`src/rtl/vga_pkg.sv`:
```
// Shared 800x600@60 Hz raster constants and types for the display pipeline.
package vga_pkg;

  localparam int unsigned COUNT_W = 11;
  localparam int unsigned LEVEL_W = 4;

  localparam int unsigned VGA_H_ACTIVE     = 800;
  localparam int unsigned VGA_H_SYNC_START = 840;
  localparam int unsigned VGA_H_SYNC_END   = 968;
  localparam int unsigned VGA_H_TOTAL      = 1056;

  localparam int unsigned VGA_V_ACTIVE     = 600;
  localparam int unsigned VGA_V_SYNC_START = 601;
  localparam int unsigned VGA_V_SYNC_END   = 605;
  localparam int unsigned VGA_V_TOTAL      = 628;

  localparam logic VGA_SYNC_POL = 1'b1;

  typedef logic [COUNT_W-1:0] count_t;
  typedef logic [LEVEL_W-1:0] level_t;

  // Half-open window test [lo, hi) used for the sync pulses.
  function automatic logic inWindow(count_t value, count_t lo, count_t hi);
    return (value >= lo) && (value < hi);
  endfunction

endpackage

```
`src/rtl/vga_axis_counter.sv`:
```
// Modulus counter for one raster axis; wraps to zero after MODULUS-1 when enabled.
module vga_axis_counter
  import vga_pkg::*;
#(
  parameter int unsigned MODULUS = VGA_H_TOTAL
) (
  input  logic   clk,
  input  logic   rst,
  input  logic   en_i,
  output count_t count_o,
  output logic   wrap_o
);

  localparam count_t LAST = count_t'(MODULUS - 1);

  count_t count_q;
  count_t count_d;

  // Next count: hold when disabled, wrap to zero at the last position.
  always_comb begin
    wrap_o  = en_i && (count_q == LAST);
    count_d = count_q;
    if (en_i) begin
      count_d = wrap_o ? '0 : count_q + count_t'(1);
    end
  end

  // Counter register.
  always_ff @(posedge clk or posedge rst) begin
    if (rst) begin
      count_q <= '0;
    end else begin
      count_q <= count_d;
    end
  end

  assign count_o = count_q;

endmodule

```
`src/rtl/vga_timing.sv`:
```
// Free-running raster timing generator: counters, registered sync/blank decode
// and a level value that only changes at frame boundaries.
module vga_timing
  import vga_pkg::*;
#(
  parameter int unsigned H_ACTIVE     = VGA_H_ACTIVE,
  parameter int unsigned H_SYNC_START = VGA_H_SYNC_START,
  parameter int unsigned H_SYNC_END   = VGA_H_SYNC_END,
  parameter int unsigned H_TOTAL      = VGA_H_TOTAL,
  parameter int unsigned V_ACTIVE     = VGA_V_ACTIVE,
  parameter int unsigned V_SYNC_START = VGA_V_SYNC_START,
  parameter int unsigned V_SYNC_END   = VGA_V_SYNC_END,
  parameter int unsigned V_TOTAL      = VGA_V_TOTAL,
  parameter logic        SYNC_POL     = VGA_SYNC_POL
) (
  input  logic   clk,
  input  logic   rst,
  input  level_t level_in,
  output count_t hcount_out,
  output count_t vcount_out,
  output logic   h_sync_out,
  output logic   v_sync_out,
  output logic   h_blank_out,
  output logic   v_blank_out,
  output logic   frame_start,
  output level_t level_out,
  output logic   level_changed
);

  localparam logic SYNC_IDLE = ~SYNC_POL;

  count_t hCount;
  count_t vCount;
  logic   hWrap;
  logic   vWrap;

  // The last pixel of a frame is when the vertical counter wraps.
  logic   firstPixel_q;

  count_t hcount_q, hcount_d;
  count_t vcount_q, vcount_d;
  logic   hSync_q, hSync_d;
  logic   vSync_q, vSync_d;
  logic   hBlank_q, hBlank_d;
  logic   vBlank_q, vBlank_d;
  logic   frameStart_q, frameStart_d;
  level_t level_q, level_d;
  logic   levelChanged_q, levelChanged_d;

  vga_axis_counter #(.MODULUS(H_TOTAL)) uHCounter (
    .clk     (clk),
    .rst     (rst),
    .en_i    (1'b1),
    .count_o (hCount),
    .wrap_o  (hWrap)
  );

  vga_axis_counter #(.MODULUS(V_TOTAL)) uVCounter (
    .clk     (clk),
    .rst     (rst),
    .en_i    (hWrap),
    .count_o (vCount),
    .wrap_o  (vWrap)
  );

  // Flag that the counters sit at (0,0): set out of reset and after the last pixel.
  always_ff @(posedge clk or posedge rst) begin
    if (rst) begin
      firstPixel_q <= 1'b1;
    end else begin
      firstPixel_q <= vWrap;
    end
  end

  // Decode the current counter position into the next output bundle.
  always_comb begin
    hcount_d       = hCount;
    vcount_d       = vCount;
    hBlank_d       = hCount >= count_t'(H_ACTIVE);
    vBlank_d       = vCount >= count_t'(V_ACTIVE);
    hSync_d        = inWindow(hCount, count_t'(H_SYNC_START), count_t'(H_SYNC_END))
                     ? SYNC_POL : SYNC_IDLE;
    vSync_d        = inWindow(vCount, count_t'(V_SYNC_START), count_t'(V_SYNC_END))
                     ? SYNC_POL : SYNC_IDLE;
    frameStart_d   = firstPixel_q;
    level_d        = level_q;
    levelChanged_d = 1'b0;
    if (firstPixel_q) begin
      level_d        = level_in;
      levelChanged_d = (level_in != level_q);
    end
  end

  // Output register stage; syncs idle at the inactive polarity in reset.
  always_ff @(posedge clk or posedge rst) begin
    if (rst) begin
      hcount_q       <= '0;
      vcount_q       <= '0;
      hSync_q        <= SYNC_IDLE;
      vSync_q        <= SYNC_IDLE;
      hBlank_q       <= 1'b0;
      vBlank_q       <= 1'b0;
      frameStart_q   <= 1'b0;
      level_q        <= '0;
      levelChanged_q <= 1'b0;
    end else begin
      hcount_q       <= hcount_d;
      vcount_q       <= vcount_d;
      hSync_q        <= hSync_d;
      vSync_q        <= vSync_d;
      hBlank_q       <= hBlank_d;
      vBlank_q       <= vBlank_d;
      frameStart_q   <= frameStart_d;
      level_q        <= level_d;
      levelChanged_q <= levelChanged_d;
    end
  end

  assign hcount_out    = hcount_q;
  assign vcount_out    = vcount_q;
  assign h_sync_out    = hSync_q;
  assign v_sync_out    = vSync_q;
  assign h_blank_out   = hBlank_q;
  assign v_blank_out   = vBlank_q;
  assign frame_start   = frameStart_q;
  assign level_out     = level_q;
  assign level_changed = levelChanged_q;

endmodule

```
`config.mk`:
```
export PLATFORM = ihp-sg13g2
export DESIGN_NAME = vga_timing
export DESIGN_NICKNAME = d
export VERILOG_FILES = /design/src/rtl/vga_pkg.sv /design/src/rtl/vga_axis_counter.sv /design/src/rtl/vga_timing.sv
export SDC_FILE = /design/constraint.sdc
export NUM_CORES = 1
export LEC_CHECK = 0
export BUFFER_PORTS_ARGS = -buffer_cell sg13g2_buf_2
export CELL_PAD_IN_SITES_DETAIL_PLACEMENT = 1
export CELL_PAD_IN_SITES_GLOBAL_PLACEMENT = 1
export CORE_MARGIN = 35
export CORE_UTILIZATION = 51
export CTS_BUF_LIST = sg13g2_buf_8
export DETAILED_ROUTE_END_ITERATION = 16
export HOLD_SLACK_MARGIN = 0.02
export PLACE_DENSITY = 0.95
export REMOVE_ABC_BUFFERS = 1
export SYNTH_ARGS = -nofsm -noshare
export SYNTH_HDL_FRONTEND = slang
export SYNTH_SLANG_ARGS = --single-unit
```
`constraint.sdc`:
```
create_clock -name clk -period 4.5 [get_ports clk]
set_clock_uncertainty 0.2 [all_clocks]
set_input_delay 1.35 -clock clk [delete_from_list [all_inputs] [get_ports clk]]
set_output_delay 1.35 -clock clk [all_outputs]
set_load 0.05 [all_outputs]
```
==> results of run 1 <==
==> stage by stage <==
stage | instance area, um2 | utilization
floorplan | 3720 | -
global placement | 4130 | 0.609
detailed placement | 4130 | 0.609
CTS | 4350 | 0.641
global route | 4350 | 0.641
finish | 4350 | 0.641
==> routing by layer <==
layer,vias to the layer above,track usage,wire length (um),part of all wire
Metal3,31,0.0618,3060,0.42
Metal5,-,0,0,0
Metal4,0,0.000366,201,0.028
Metal2,660,0.107,4020,0.55
Metal1,664,-,-,-
==> worst min-delay path by stage <==
stage,from,to,slack (ns),cells past startpoint
after CTS,uVCounter.count_o[1]$_DFFE_PP0P_,vcount_out[1]$_DFF_PP0_,0.05,0
after floorplan,uHCounter.count_o[2]$_DFF_PP0_,hcount_out[2]$_DFF_PP0_,0.02,0
after global placement,uHCounter.count_o[2]$_DFF_PP0_,hcount_out[2]$_DFF_PP0_,0.03,0
after detailed placement,uVCounter.count_o[1]$_DFFE_PP0P_,vcount_out[1]$_DFF_PP0_,0.04,0
after global routing,uVCounter.count_o[10]$_DFFE_PP0P_,vcount_out[10]$_DFF_PP0_,0.05,0
final,uVCounter.count_o[10]$_DFFE_PP0P_,vcount_out[10]$_DFF_PP0_,0.04,0
==> flip-flops by register name (all words and copies together) (netlist names) <==
name,count
hcount_out,11
uHCounter.count_o,11
v_sync_out,1
level_out,4
level_changed,1
firstPixel_q,1
h_sync_out,1
vcount_out,11
frame_start,1
uVCounter.count_o,11
h_blank_out,1
v_blank_out,1
==> worst register-to-register path: stages, from the launching register on <==
cell      delay, ns
dfrbpq_1       0.25
nor3_1         0.18
nand3_1        0.28
buf_1          0.20
nor4_1         0.22
xnor2_1        0.14
nor2_1         0.07
==> cells in the final DEF, fill, tap and decap left out <==
master,n
nand4_1,5
buf_8,9
nor3_1,6
xnor2_1,14
nor4_1,4
nor4_2,2
nand2_2,1
or4_1,1
and2_1,1
or3_1,2
a21o_1,1
mux2_1,5
nor2_1,13
xor2_1,10
inv_1,10
a21oi_1,1
and4_1,1
nor2b_1,1
nand2_1,12
nand2b_1,1
o21ai_1,2
buf_1,10
buf_2,37
dfrbpq_1,55
nand3_1,3
==> report_power, final <==
group,internal [mW],switching [mW],total (mW)
Sequential,0.654,0.00107,0.655
Clock,0.148,0.111,0.259
Combinational,0.00511,0.0119,0.0171
==> cell type report <==
cell class | instances | share of cell area
Multi-Input combinational cell | 86 | 0.225
Clock buffer | 9 | 0.0489
Inverter | 9 | 0.0113
Clock inverter | 1 | 0.00125
Timing Repair Buffer | 47 | 0.0939
Sequential cell | 55 | 0.620
==> cell families after synthesis <==
| group | after synthesis | synth area share |
|---|---|---|
| AND/OR/NAND/NOR | 53 | 0.133 |
| AO/OA/AOI/OAI | 4 | 0.0107 |
| buffers and inverters | 11 | 0.0194 |
| XOR/XNOR | 24 | 0.0931 |
| flip-flops | 55 | 0.720 |
| multiplexers | 5 | 0.0242 |
==> flow_summary.ini, run 1 <==
[cts]
cts_tree = done
cts_root_buf = buf_8
cts_buffer_depth = 2
cts_buffers = 9
clkLatencyLatePin_ns = 0.17
postCtsSetupRepairBufs = 0
cts_hold_buf = 0
cts.sink_count = 55
cts_max_level = 3
cts_resized = 0
clkSlewWorstSetupHoldPaths_ns = 0.03

[worst_setup_path]
worstPathMaxFanout = 8
crit_chain = buf_2 -> inv_1 -> buf_1 -> buf_1 -> buf_1 -> buf_1
critPathRequiredTime_ns = 4.29
cpMaxStageDelayCell = buf_1
crit_buf_inv = 6
crit_cells = 6
critical_path.top_delay_family = buffers and inverters
end_kind = async pin
crit_arrival_ns = 2.48
reg2reg_to = uVCounter.count_o[4]$_DFFE_PP0P_
cp_slowest_stage_delay_ns = 0.26
path_common_cell = buf_1
worstSetupStartpointType = primary input
crit_type = primary input to async pin
cp-endpoint = uVCounter.count_o[6]$_DFFE_PP0P_
r2r_start = uHCounter.count_o[5]$_DFF_PP0_
crit_start = rst
reg2reg_slack_ns = 2.83
rr_worst_depth = 6

[final_layout]
area_delta_synth_final_pct = 16.1
fin_cells = 207
insertedDiodeCount = 0
multiInputGateArea_um2 = 976
drive_gt1_frac = 0.237
seq_area_um2 = 2690
nets = 214
num-fill-cells = 388

[timing]
min_period_over_period = 0.596
fin_hold_ws_ns = 0.0434
hold_viol_final = 0
relSlewSlack = 0.872
slew_viol_final = 0
fmax_mhz = 373
drv_fanout = 0
period_needed_ns = 2.68
tns_ns = 0
setup_ws_ns = 1.82
rsz0062_at_grt = false
tightest_slew_ns = 0.321
finalSetupViolCount = 0

[synth]
synthTopCellsByArea = dfrbpq_1 (72%), xnor2_1 (5.4%), xor2_1 (3.9%)
syn_area_per_cell_um2 = 24.6
ys_ff_latch = 55
synth.distinct_cells = 24
synthTopCellsByCount = dfrbpq_1 (55), xnor2_1 (14), nor2_1 (13), nand2_1 (12), xor2_1 (10)
syn_inst = 152
yosysTopAreaCell = dfrbpq_1
syn_area_um2 = 3740
synth.most_common_cell = dfrbpq_1
yosys.area.top_type_share = 0.720
synth_seq_area_share = 0.720
synthFlopType = dfrbpq_1
ys_warn_count = 1

[drt]
vias_per_cell = 6.55
firstDrtPassIters = 4
drtAntennaViolNets = 0
drt-initial-drc-count = 81
drc = 0
wl_per_cell_um = 35.1
num_vias = 1355
finalWirelength_um = 7280

[hold_path]
worstHoldPathType = flop to flop

[outcome]
outcome = finished clean

[grt]
grt_pass1_wl_um = 10900
overflow = 0
grt_pass1_vias = 1435
antenna_found_initial = 0
track_usage = 0.0410
grt_max_degree = 9

[flow_run]
drv_cap = 0

[floorplanning]
tap_cells = 0
initial_core_util = 0.552
dieHeight_um = 156
die_w_um = 156
die-area_um2 = 24200
ios = 38
coreArea_um2 = 6780
rows = 21

[place]
place_hpwl_um = 5470
port-buffer-count = 37
dp.cells = 197
gp_congestion = 0.544
pre_cts_ws_ns = 1.62

[power_and_ir_drop]
leakage_nw = 158
power_mw = 0.931
ir_drop_mv = 1.01
power.density_nw_per_um2 = 214
No activity file was read; power rests on OpenSTA's default activity.
==> run 2: changes to the inputs <==
ABC_AREA = 1   (was not set)
CORE_UTILIZATION = 42   (was 51)
PLACE_DENSITY = 0.85   (was 0.95)
clock period = 2.43 ns   (was 4.5 ns; I/O delays follow)
==> flow_summary.ini, run 2 <==
[outcome]
outcome = finished clean

[power_and_ir_drop]
power.density_nw_per_um2 = 388
power_mw = 1.71
leakage_nw = 264
ir_drop_mv = 3.23

[hold_path]
holdPathEnd = vcount_out[10]$_DFF_PP0_
hold_depth = 0
worstHoldStart = uVCounter.count_o[10]$_DFFE_PP0P_
worstHoldPathType = flop to flop

[synth]
synthTopCellsByCount = dfrbpq_1 (55), inv_1 (16), nor2_1 (15), nand2_1 (14), xnor2_1 (9)
syn_area_per_cell_um2 = 22.6
synth.most_common_cell = dfrbpq_1
synth_seq_area_share = 0.710
yosys.area.top_type_share = 0.710
synth.distinct_cells = 23
synthFlopType = dfrbpq_1
ys_ff_latch = 55
yosysTopAreaCell = dfrbpq_1
ys_warn_count = 1
syn_inst = 168
synthTopCellsByArea = dfrbpq_1 (71%), xnor2_1 (3.4%), nor2_1 (2.9%)
syn_area_um2 = 3800

[worst_setup_path]
rr_worst_depth = 10
crit_type = flop to flop
r2r_start = uHCounter.count_o[0]$_DFF_PP0_
worstSetupStartpointType = flop
reg2reg_to = uVCounter.count_o[6]$_DFFE_PP0P_
cp_slowest_stage_delay_ns = 0.23
end_kind = flop
critPathRequiredTime_ns = 2.29
crit_arrival_ns = 1.49
reg2reg_slack_ns = 0.80
cpMaxStageDelayCell = dfrbpq_1
path_common_cell = nand2_2
worstPathMaxFanout = 7
crit_chain = nand2_2 -> nor3_2 -> nand2_2 -> nor2_2 -> buf_1 -> nand3_1 -> nor2b_2 -> inv_1 -> nand2_1 -> nor2_1
crit_start = uHCounter.count_o[0]$_DFF_PP0_

[timing]
fin_hold_ws_ns = 0.0274
setup_ws_ns = 0.799
finalSetupViolCount = 0
drv_fanout = 0
relSlewSlack = 0.918
fmax_mhz = 613
min_period_over_period = 0.671
slew_viol_final = 0
rsz0062_at_grt = false
hold_viol_final = 0
period_needed_ns = 1.63
tightest_slew_ns = 0.205
tns_ns = 0

[cts]
cts_tree = done
cts_resized = 0
clkLatencyLatePin_ns = 0.17
cts_buffer_depth = 2
cts.sink_count = 55
clkSlewWorstSetupHoldPaths_ns = 0.03
cts_buffers = 9
cts_max_level = 3
postCtsSetupRepairBufs = 0
cts_root_buf = buf_8

[place]
gp_congestion = 0.498
port-buffer-count = 37
pre_cts_ws_ns = 0.709
placed_area_um2 = 4180
place_hpwl_um = 4890

[floorplanning]
ios = 38
die_w_um = 165
tap_cells = 0
die-area_um2 = 27200
rows = 24
coreArea_um2 = 8580
initial_core_util = 0.442
dieHeight_um = 165

[grt]
grt_max_degree = 9
antenna_found_initial = 0
grt_pass1_vias = 1335
grt_pass1_wl_um = 9200
track_usage = 0.0316
overflow = 0

[drt]
finalWirelength_um = 6180
wl_per_cell_um = 27.5
drc = 0
firstDrtPassIters = 4
drt-initial-drc-count = 52
num_vias = 1232
vias_per_cell = 5.48
drtAntennaViolNets = 0

[final_layout]
nets = 232
area_delta_synth_final_pct = 16.3
insertedDiodeCount = 0
drive_gt1_frac = 0.276
final_cell_mix = dfrbpq_1 (55), buf_2 (38), inv_1 (17), nor2_1 (15), nand2_1 (14)
final_area_um2 = 4420
final_common_cell = dfrbpq_1

[flow_run]
drv_cap = 0
==> run 2: changes by cell type in the layout (fill, tap and decap cells not counted), moves of 3 or more <==
cell	previous run	this run
nand3_1	3	7
nand4_1	5	2
inv_1	10	17
nor3_2	0	3
nand2_2	1	5
nor2_2	0	3
nor4_1	4	1
nor2b_1	1	4
xnor2_1	14	9
a21oi_1	1	6
xor2_1	10	7
==> run 2: routing by layer <==
metal	vias up	global-route usage	wire length, um
Metal5	-	0	0
Metal4	0	0	17
Metal3	4	0.0397	2060
Metal2	532	0.0927	4110
Metal1	696	-	-
==> run 2: layout make-up <==
cell class | count | area, um2
timing repair buffer | 48 | 426
clock buffer | 9 | 212
multi-input combinational | 94 | 976
fill | 545 | 4160
clock inverter | 1 | 5.44
inverter | 18 | 102
sequential | 55 | 2690
==> run 2: critical path: cells and delay by family, from the launching register on <==
| family | cells | cell delay, ns |
|---|---|---|
| simple gates | 8 | 0.81 |
| flops | 1 | 0.23 |
| buf+inv | 2 | 0.28 |
==> run 2: power by group <==
group	switching, mW	internal (mW)
sequential	0.00180	1.21
combinational	0.0207	0.00988
clock	0.195	0.273
==> run 2: worst max path at each step <==
stage,to,cells past startpoint
finish,uVCounter.count_o[6]$_DFFE_PP0P_,10
global route,uVCounter.count_o[6]$_DFFE_PP0P_,10
CTS,uVCounter.count_o[6]$_DFFE_PP0P_,10
detailed placement,hcount_out[2]$_DFF_PP0_,4
global placement,hcount_out[3]$_DFF_PP0_,4
floorplan,firstPixel_q$_DFF_PP1_,1
==> run 2: per-stage QoR <==
stage / instances / util
2_1_floorplan: 167 / -
3_3_place_gp: 214 / 0.488
3_5_place_dp: 214 / 0.488
4_1_cts: 225 / 0.515
5_1_grt: 225 / 0.515
6_report: 225 / 0.515
==> run 2: cells by family (layout without fill, tap and decap cells) <==
family | count (synthesis) | count (layout) | share of synthesized area
compound gates | 9 | 9 | 0.0225
xor+xnor | 16 | 16 | 0.0612
buf+inv | 19 | 76 | 0.0330
flops | 55 | 55 | 0.710
mux | 4 | 4 | 0.0191
simple gates | 65 | 65 | 0.154
==> run 2: timing repair <==
action	4_1_cts	5_1_grt
setup endpoints to repair	0	0
endpoints found under the hold margin	1	0
hold buffers	1	0
==> run 3: changes to the inputs <==
clock period = 1.4 ns   (was 2.43 ns; I/O delays follow)
==> flow_summary.ini, run 3 (synthesis gave the netlist of run 2 again) <==
[drt]
drc = 0
drtAntennaViolNets = 0
drt-initial-drc-count = 55
finalWirelength_um = 6990
num_vias = 1345
wl_per_cell_um = 28.9
vias_per_cell = 5.56
firstDrtPassIters = 4

[place]
dp.cells = 226
gp_congestion = 0.496
pre_cts_ws_ns = 0.0239
port-buffer-count = 37
place_hpwl_um = 5460
placed_area_um2 = 4310

[worst_setup_path]
critical_path.top_delay_family = simple AND/OR/NAND/NOR gates
rr_worst_depth = 7
worstSetupStartpointType = flop
critPathRequiredTime_ns = 1.26
cpMaxStageDelayCell = dfrbpq_2
crit_arrival_ns = 1.20
end_kind = flop
worstPathMaxFanout = 5
cp_slowest_stage_delay_ns = 0.20
crit_chain = nand2_2 -> nor3_2 -> nand2_2 -> nor2_2 -> buf_8 -> nand4_1 -> xnor2_1
crit_cells = 7
crit_buf_inv = 1
path_common_cell = nand2_2
crit_type = flop to flop

[floorplanning]
coreArea_um2 = 8580
dieHeight_um = 165
tap_cells = 0
ios = 38
initial_core_util = 0.442
die-area_um2 = 27200
rows = 24
die_w_um = 165

[final_layout]
final_cell_mix = dfrbpq_1 (52), buf_2 (41), buf_1 (19), inv_1 (16), nor2_1 (15)
multiInputGateArea_um2 = 983
area_delta_synth_final_pct = 21.6
insertedDiodeCount = 0
seq_area_um2 = 2700
final_area_um2 = 4620
final_common_cell = dfrbpq_1
nets = 249
drive_gt1_frac = 0.306
num-fill-cells = 537
fin_cells = 242

[outcome]
outcome = finished clean

[cts]
cts_root_buf = buf_8
cts_buffer_depth = 2
clkSlewWorstSetupHoldPaths_ns = 0.03
cts_tree = done
clkLatencyLatePin_ns = 0.17
cts_max_level = 3
cts_buffers = 9
cts.sink_count = 55

[grt]
track_usage = 0.0336
grt_pass1_vias = 1403
metal4_usage = 0
grt_max_degree = 9
grt_pass1_wl_um = 9870
overflow = 0
antenna_found_initial = 0
grt_busiest_layer = Metal2
metal2_usage = 0.0979
grt_use_metal3 = 0.0428

[timing]
fmax_mhz = 742
drv_fanout = 0
setup_ws_ns = 0.0523
relSlewSlack = 0.901
min_period_over_period = 0.963
slew_viol_final = 0
finalSetupViolCount = 0
tightest_slew_ns = 0.247
hold_viol_final = 0
period_needed_ns = 1.35

[power_and_ir_drop]
pwr-share-clk = 0.274
p_int_mw = 2.60
combPwrFrac = 0.020
ir_drop_mv = 3.71
power_frac_seq = 0.706
leakage_nw = 253
p_sw_mw = 0.386
power_mw = 2.99
switching_share = 0.129
power.density_nw_per_um2 = 648

[flow_run]
drv_cap = 0

[hold_path]
hold_depth = 0
worstHoldPathType = flop to flop
-- run 3: cell count changes in the layout (fill, tap and decap cells not counted), moves of 3 or more --
cell	change
buf_2	+3
buf_1	+10
dfrbpq_1	-3
buf_8	+3
dfrbpq_2	+3
-- run 3: worst register-to-register path: cells and delay by family (launching register included) --
kind                      cells  stage delay [ns]
and+or+nand+nor               5             0.58
DFF                           1             0.20
xor gates and xnor gates      1             0.13
buffers and inverters         1             0.12
-- run 3: path summary, 6_finish.rpt --
check,start,end,slack (ns)
hold reg to reg,uVCounter.count_o[10]$_DFFE_PP0P_,vcount_out[10]$_DFF_PP0_,0.03
hold / removal,uVCounter.count_o[10]$_DFFE_PP0P_,vcount_out[10]$_DFF_PP0_,0.03
min in group asynchronous,rst,vcount_out[9]$_DFF_PP0_,0.32
setup / recovery,uHCounter.count_o[0]$_DFF_PP0_,uVCounter.count_o[3]$_DFFE_PP0P_,0.05
setup reg to reg,uHCounter.count_o[0]$_DFF_PP0_,uVCounter.count_o[3]$_DFFE_PP0P_,0.05
max in group asynchronous,rst,v_blank_out$_DFF_PP0_,0.36
-- run 3: timing repair --
item,CTS,global route
setup endpoints to repair,1,7
pin swaps,0,4
resized for setup,1,6
hold buffers,1,0
setup buffers,0,5
hold endpoints to repair,1,0
-- run 3: final cells by class --
type,instances,share of cell area
Multi-Input combinational cell,94,0.213
Sequential cell,55,0.585
Inverter,18,0.0224
Clock buffer,9,0.0460
Timing Repair Buffer,65,0.132
Clock inverter,1,0.00118
-- run 3: layer usage --
layer,share of wire,wire [um]
Metal2,0.65,4540
Metal3,0.34,2380
Metal4,0.0092,64
Metal5,0,0
-- run 3: through the flow --
step	setup TNS, ns	hold WS (ns)	util
detailed placement	0	-0.00174	0.502
finish	0	0.0269	0.538
global route	-0.113	0.0308	0.538
floorplan	-21.53	-0.00698	-
global placement	0	-0.00264	0.502
CTS	0	0.0261	0.530
-- run 3: power by group through the flow --
stage / clock network, mW / logic (mW) / registers, mW
final: 0.819 / 0.0607 / 2.11
after global routing: 0.888 / 0.0651 / 2.11
after CTS: 0.833 / 0.0615 / 2.11
after detailed placement: 0 / 0.0615 / 2.13
after global placement: 0 / 0.0599 / 2.13
after floorplan: 0 / 0.0227 / 2.14
